## src/rtl/xtea_pkg.sv

```systemverilog
// Shared types, constants and the XTEA mixing function used by the XTEA engine.
package xtea_pkg;

    localparam logic [31:0] XTEA_DELTA = 32'h9E3779B9;

    typedef enum logic [1:0] {
        IDLE = 2'd0,
        RUN  = 2'd1,
        DONE = 2'd2
    } state_t;

    typedef logic [31:0] word_t;
    typedef word_t [3:0] key_t;

    function automatic word_t xtea_mix(input word_t v);
        return ((v << 4) ^ (v >> 5)) + v;
    endfunction

endpackage

```

## src/rtl/xtea_round.sv

```systemverilog
// One full XTEA cycle (two Feistel half-rounds), purely combinational.
module xtea_round
    import xtea_pkg::*;
#(
    parameter word_t DELTA = XTEA_DELTA
) (
    input  word_t v0,
    input  word_t v1,
    input  word_t sum,
    input  key_t  key,
    input  logic  decrypt,
    output word_t v0_next,
    output word_t v1_next,
    output word_t sum_next
);

    // Both half-rounds chained; the second one uses the freshly updated word and sum.
    always_comb begin
        v0_next  = v0;
        v1_next  = v1;
        sum_next = sum;
        if (decrypt) begin
            v1_next  = v1 - (xtea_mix(v0) ^ (sum + key[sum[12:11]]));
            sum_next = sum - DELTA;
            v0_next  = v0 - (xtea_mix(v1_next) ^ (sum_next + key[sum_next[1:0]]));
        end else begin
            v0_next  = v0 + (xtea_mix(v1) ^ (sum + key[sum[1:0]]));
            sum_next = sum + DELTA;
            v1_next  = v1 + (xtea_mix(v0_next) ^ (sum_next + key[sum_next[12:11]]));
        end
    end

endmodule

```

## src/rtl/xtea_core.sv

```systemverilog
// Iterative XTEA engine: one block in flight, one XTEA cycle per clock,
// valid/ready handshakes on both sides.
module xtea_core
    import xtea_pkg::*;
#(
    parameter int    CYCLES = 32,
    parameter word_t DELTA  = XTEA_DELTA
) (
    input  logic         clk,
    input  logic         reset,
    input  logic [127:0] key,
    input  logic         decrypt,
    input  logic         in_valid,
    output logic         in_ready,
    input  logic [63:0]  in_data,
    output logic         out_valid,
    input  logic         out_ready,
    output logic [63:0]  out_data,
    output logic         busy
);

    localparam int                CNT_W      = (CYCLES > 1) ? $clog2(CYCLES) : 1;
    localparam logic [CNT_W-1:0]  LAST_ROUND = CNT_W'(CYCLES - 1);
    localparam word_t             SUM_DEC    = word_t'(DELTA * CYCLES);

    state_t             state_r;
    state_t             state_next_s;
    logic               accept_s;
    logic               step_s;
    logic [CNT_W-1:0]   round_r;
    word_t              v0_r;
    word_t              v1_r;
    word_t              sum_r;
    key_t               key_r;
    logic               decrypt_r;
    logic               in_ready_r;
    logic               out_valid_r;
    logic               busy_r;
    word_t              v0_nx_s;
    word_t              v1_nx_s;
    word_t              sum_nx_s;

    xtea_round #(
        .DELTA (DELTA)
    ) u_round (
        .v0       (v0_r),
        .v1       (v1_r),
        .sum      (sum_r),
        .key      (key_r),
        .decrypt  (decrypt_r),
        .v0_next  (v0_nx_s),
        .v1_next  (v1_nx_s),
        .sum_next (sum_nx_s)
    );

    // Next-state logic; acceptance also requires the registered in_ready so the
    // first cycle after reset release cannot take a block.
    always_comb begin
        state_next_s = state_r;
        accept_s     = 1'b0;
        step_s       = 1'b0;
        case (state_r)
            IDLE: begin
                if (in_valid && in_ready_r) begin
                    accept_s     = 1'b1;
                    state_next_s = RUN;
                end else begin
                    state_next_s = IDLE;
                end
            end
            RUN: begin
                step_s = 1'b1;
                if (round_r == LAST_ROUND) begin
                    state_next_s = DONE;
                end else begin
                    state_next_s = RUN;
                end
            end
            DONE: begin
                if (out_ready) begin
                    state_next_s = IDLE;
                end else begin
                    state_next_s = DONE;
                end
            end
            default: begin
                state_next_s = IDLE;
            end
        endcase
    end

    // State register and state-derived registered handshake/status outputs.
    always_ff @(posedge clk or posedge reset) begin
        if (reset) begin
            state_r     <= IDLE;
            in_ready_r  <= 1'b0;
            out_valid_r <= 1'b0;
            busy_r      <= 1'b0;
        end else begin
            state_r     <= state_next_s;
            in_ready_r  <= (state_next_s == IDLE);
            out_valid_r <= (state_next_s == DONE);
            busy_r      <= (state_next_s != IDLE);
        end
    end

    // Block, key and schedule registers: loaded on accept, advanced once per RUN clock.
    always_ff @(posedge clk or posedge reset) begin
        if (reset) begin
            v0_r      <= 32'h0000_0000;
            v1_r      <= 32'h0000_0000;
            sum_r     <= 32'h0000_0000;
            key_r     <= 128'h0;
            decrypt_r <= 1'b0;
            round_r   <= '0;
        end else if (accept_s) begin
            v0_r      <= in_data[63:32];
            v1_r      <= in_data[31:0];
            sum_r     <= decrypt ? SUM_DEC : 32'h0000_0000;
            key_r     <= key;
            decrypt_r <= decrypt;
            round_r   <= '0;
        end else if (step_s) begin
            v0_r      <= v0_nx_s;
            v1_r      <= v1_nx_s;
            sum_r     <= sum_nx_s;
            round_r   <= round_r + CNT_W'(1);
        end else begin
            v0_r      <= v0_r;
            v1_r      <= v1_r;
            sum_r     <= sum_r;
            round_r   <= round_r;
        end
    end

    assign in_ready  = in_ready_r;
    assign out_valid = out_valid_r;
    assign busy      = busy_r;
    assign out_data  = {v0_r, v1_r};

endmodule

```

## config.mk

```make
export PLATFORM = ihp-sg13g2
export DESIGN_NAME = xtea_core
export DESIGN_NICKNAME = d
export VERILOG_FILES = /design/src/rtl/xtea_pkg.sv /design/src/rtl/xtea_round.sv /design/src/rtl/xtea_core.sv
export SDC_FILE = /design/constraint.sdc
export NUM_CORES = 2
export LEC_CHECK = 0
export BUFFER_PORTS_ARGS = -buffer_cell sg13g2_buf_1
export CAP_MARGIN = 0
export CORE_UTILIZATION = 50
export CTS_BUF_LIST = sg13g2_buf_4 sg13g2_buf_8 sg13g2_buf_16
export DETAILED_ROUTE_END_ITERATION = 7
export PLACE_DENSITY_LB_ADDON = 0.05
export SLEW_MARGIN = 25
export SYNTH_ARGS = -nofsm -noshare
export SYNTH_HDL_FRONTEND = slang
export SYNTH_HIERARCHICAL = 1
export SYNTH_SLANG_ARGS = --single-unit
export TNS_END_PERCENT = 100
```

## constraint.sdc

```tcl
create_clock -name clk -period 5.9 [get_ports clk]
set_input_delay 0.59 -clock clk [delete_from_list [all_inputs] [get_ports clk]]
set_output_delay 0.59 -clock clk [all_outputs]
set_load 0.02 [all_outputs]
```

==> flow_summary_export.csv <==
group,metric,value,unit
detailed_routing,drtIter0Drc,2176,
final_layout,seq_area,0.0115,mm2
detailed_routing,wl_per_cell,29.0,um
worst_setup_path,required,6040,ps
job,cap_violations,0,
detailed_routing,ant_nets,0,
global_routing,grt_overflow,0,
synth,synthTopCellsByCount,"xnor2_1, nor2_1, o21ai_1, nand2_1, buf_1",
timing,setup_viol,21,
global_routing,grt_max_degree,9,
timing,worst_pin_slew,455,ps
floorplanning,io_pins,264,
timing,rsz0062_at_grt,"true",
timing,drv_fanout,0,
detailed_routing,drc,0,
synth,synth_area_leaders,"xnor2_1, dfrbpq_1, mux4_1, o21ai_1, mux2_1",
placement,io_buffers,263,
cts,clockRootBuffer,"buf_16",
detailed_routing,routed_via_density,5.87,
floorplanning,die_y,394,um
synth,synthFlopType,"dfrbpq_1",
synth,synth_nets,5077,
cts,clkLatencyLatePin,280,ps
global_routing,grt_use_total,15.7,%
floorplanning,die_w,394,um
detailed_routing,first_pass_iters,4,
run_status,status,"finished with violations",
final_layout,diodes,0,
final_layout,final_cell_count_no_fill,6602,
final_layout,nets,6797,
timing,hold_viol,0,
synth,yosysWarnings,4,
detailed_routing,routed_wl,191000,um
synth,ys_ff_latch,234,
cts,cts_tree,"built",
synth,avgSynthCellArea,13.2,um2
floorplanning,taps,0,
worst_hold_path,min_path_type,"flop to flop",
global_routing,grt_pass1_vias,38500,
global_routing,grt_first_pass_wirelength,278000,um
run_status,violations,"negative setup slack",
worst_setup_path,cp_common_cell,"o21ai_1",
worst_setup_path,cp_max_fo,5,
placement,place.gp.congestion,0.537,
worst_setup_path,crit_arrival,7290,ps
synth,yosysTopAreaCellShare,18.1,%
detailed_routing,drt-metal2-wl,78000,um
final_layout,fill_cells,7257,
worst_setup_path,end_kind,"flop",
synth,synth_area,0.0643,mm2
cts,h-tree-depth,3,
final_layout,drive_gt1_share,8.48,%
timing,layout_setup_ws,-1250,ps
global_routing,antenna_found_initial,0,
floorplanning,start_util,50.5,%
synth,yosysTopAreaCell,"xnor2_1",
cts,cts.path.max_buffers,3,
cts,holdBufCountCts,0,
placement,dp.cells,6319,
worst_setup_path,cp_slowest_cell,"mux4_1",
detailed_routing,vias,38700,
timing,drv_slew,0,
synth,yosysSeqAreaShare,17.8,%
worst_setup_path,cpPeakStageDelay,300,ps
timing,tns,-16210,ps
synth,netlist_instances,4880,
cts,clk_pin_slew,30,ps
detailed_routing,wl_metal3,106000,um
floorplanning,coreArea,0.127,mm2
timing,hold_slack,324,ps
floorplanning,row_count,94,
timing,fmax,0.140,GHz
cts,numCtsBuffers,39,
final_layout,syn2layout_area_growth,23.3,%
timing,final.setup_skew,16.5,ps
placement,place_ws,-1130,ps
timing,fin_crit,7150,ps
synth,yosysMostFrequentCell,"xnor2_1",
worst_setup_path,startpoint_type,"flop",
placement,hpwl,163000,um
floorplanning,dieArea,0.155,mm2
synth,synth_cell_types,43,
timing,max-slew-margin-rel,81.9,%
final_layout,multi_input_area,0.0466,mm2
timing,fin_crit_sh,121,%
worst_setup_path,critical_path_class,"flop to flop",
detailed_routing,routed-wl-metal4,6380,um
cts,clock-sinks,234,
final cells by class:
class | count | share of cell area, %
inverters | 241 | 1.69
flip-flops and latches | 234 | 14.5
multi-input cells | 3842 | 58.8
repair buffers | 2242 | 22.7
clock inverters | 2 | 0.0229
clock buffers | 41 | 2.35
state kept, by name, indices dropped and copies added, names as in the netlist:
register   flops
in_ready       1
v0_r          32
decrypt_r      1
sum_r         32
busy           1
round_r        5
out_valid      1
key_r        128
v1_r          32
state_r        1
stage by stage:
step           utilization [%]  cell area (um2)
2_1_floorplan                -            64500
3_3_place_gp              58.6            74600
3_5_place_dp              58.6            74600
4_1_cts                   61.6            78400
5_1_grt                   62.3            79200
6_report                  62.3            79200
kinds of logic (layout without fill, tap and decap cells):
group / Yosys count / in the layout / share of synthesized area (%)
and+or+nand+nor: 1558 / 1558 / 20.9
DFF: 234 / 234 / 17.8
buffers and inverters: 804 / 2526 / 10.8
muxes: 319 / 319 / 12.9
xor gates and xnor gates: 956 / 956 / 21.6
AOI/OAI and AO/OA: 1009 / 1009 / 15.9
worst paths after layout:
kind	from	endpoint	slack, ps	cells past startpoint
max in group asynchronous	reset	v1_r[8]	3850	7
max	sum_r[11]	v0_r[31]	-1250	60
max reg2reg	sum_r[11]	v0_r[31]	-1250	60
min reg2reg	round_r[1]	round_r[1]	320	2
min in group asynchronous	reset	round_r[3]	860	3
min	round_r[1]	round_r[1]	320	2
per-layer routing:
metal	track usage [%]	vias to the layer above	part of all wire, %
Metal4	0.409	26	3.3
Metal5	0.270	-	0.54
Metal2	29.6	17600	41
Metal1	-	20100	-
Metal3	31.9	993	55
critical path: cells and delay by family (launching register included):
family / cells / cell delay, ps
buf+inv: 14 / 1490
xor+xnor: 3 / 400
simple gates: 13 / 1360
compound gates: 29 / 3300
mux: 1 / 300
flops: 1 / 180
cells in the final DEF (no fill, tap or decap), types with 20 or more instances in the layout:
cell type  instances
buf_1           1932
xnor2_1          800
o21ai_1          422
nor2_1           408
nand2_1          324
inv_1            230
dfrbpq_1         228
a21oi_1          225
buf_2            223
mux2_1           192
xor2_1           156
mux4_1           126
and2_1           122
nand3_1          117
a22oi_1          114
a21o_1            98
nand2b_1          96
a221oi_1          77
nor3_1            73
a21oi_2           72
or2_1             66
buf_8             65
nor2b_1           63
nand4_1           47
buf_16            43
nor2_2            33
nand2_2           32
or3_1             31
and3_1            30
nor4_1            23
buf_4             20
what timing repair did:
item	4_1_cts	5_1_grt
gates cloned	0	0
endpoints found under the setup margin	20	28
pin swaps	167	233
setup buffers	206	142
gates resized for setup	89	124
Power is left out: the tool's default activity adds up to more than one toggle a clock period on the data nets, which glitch-free logic cannot reach.
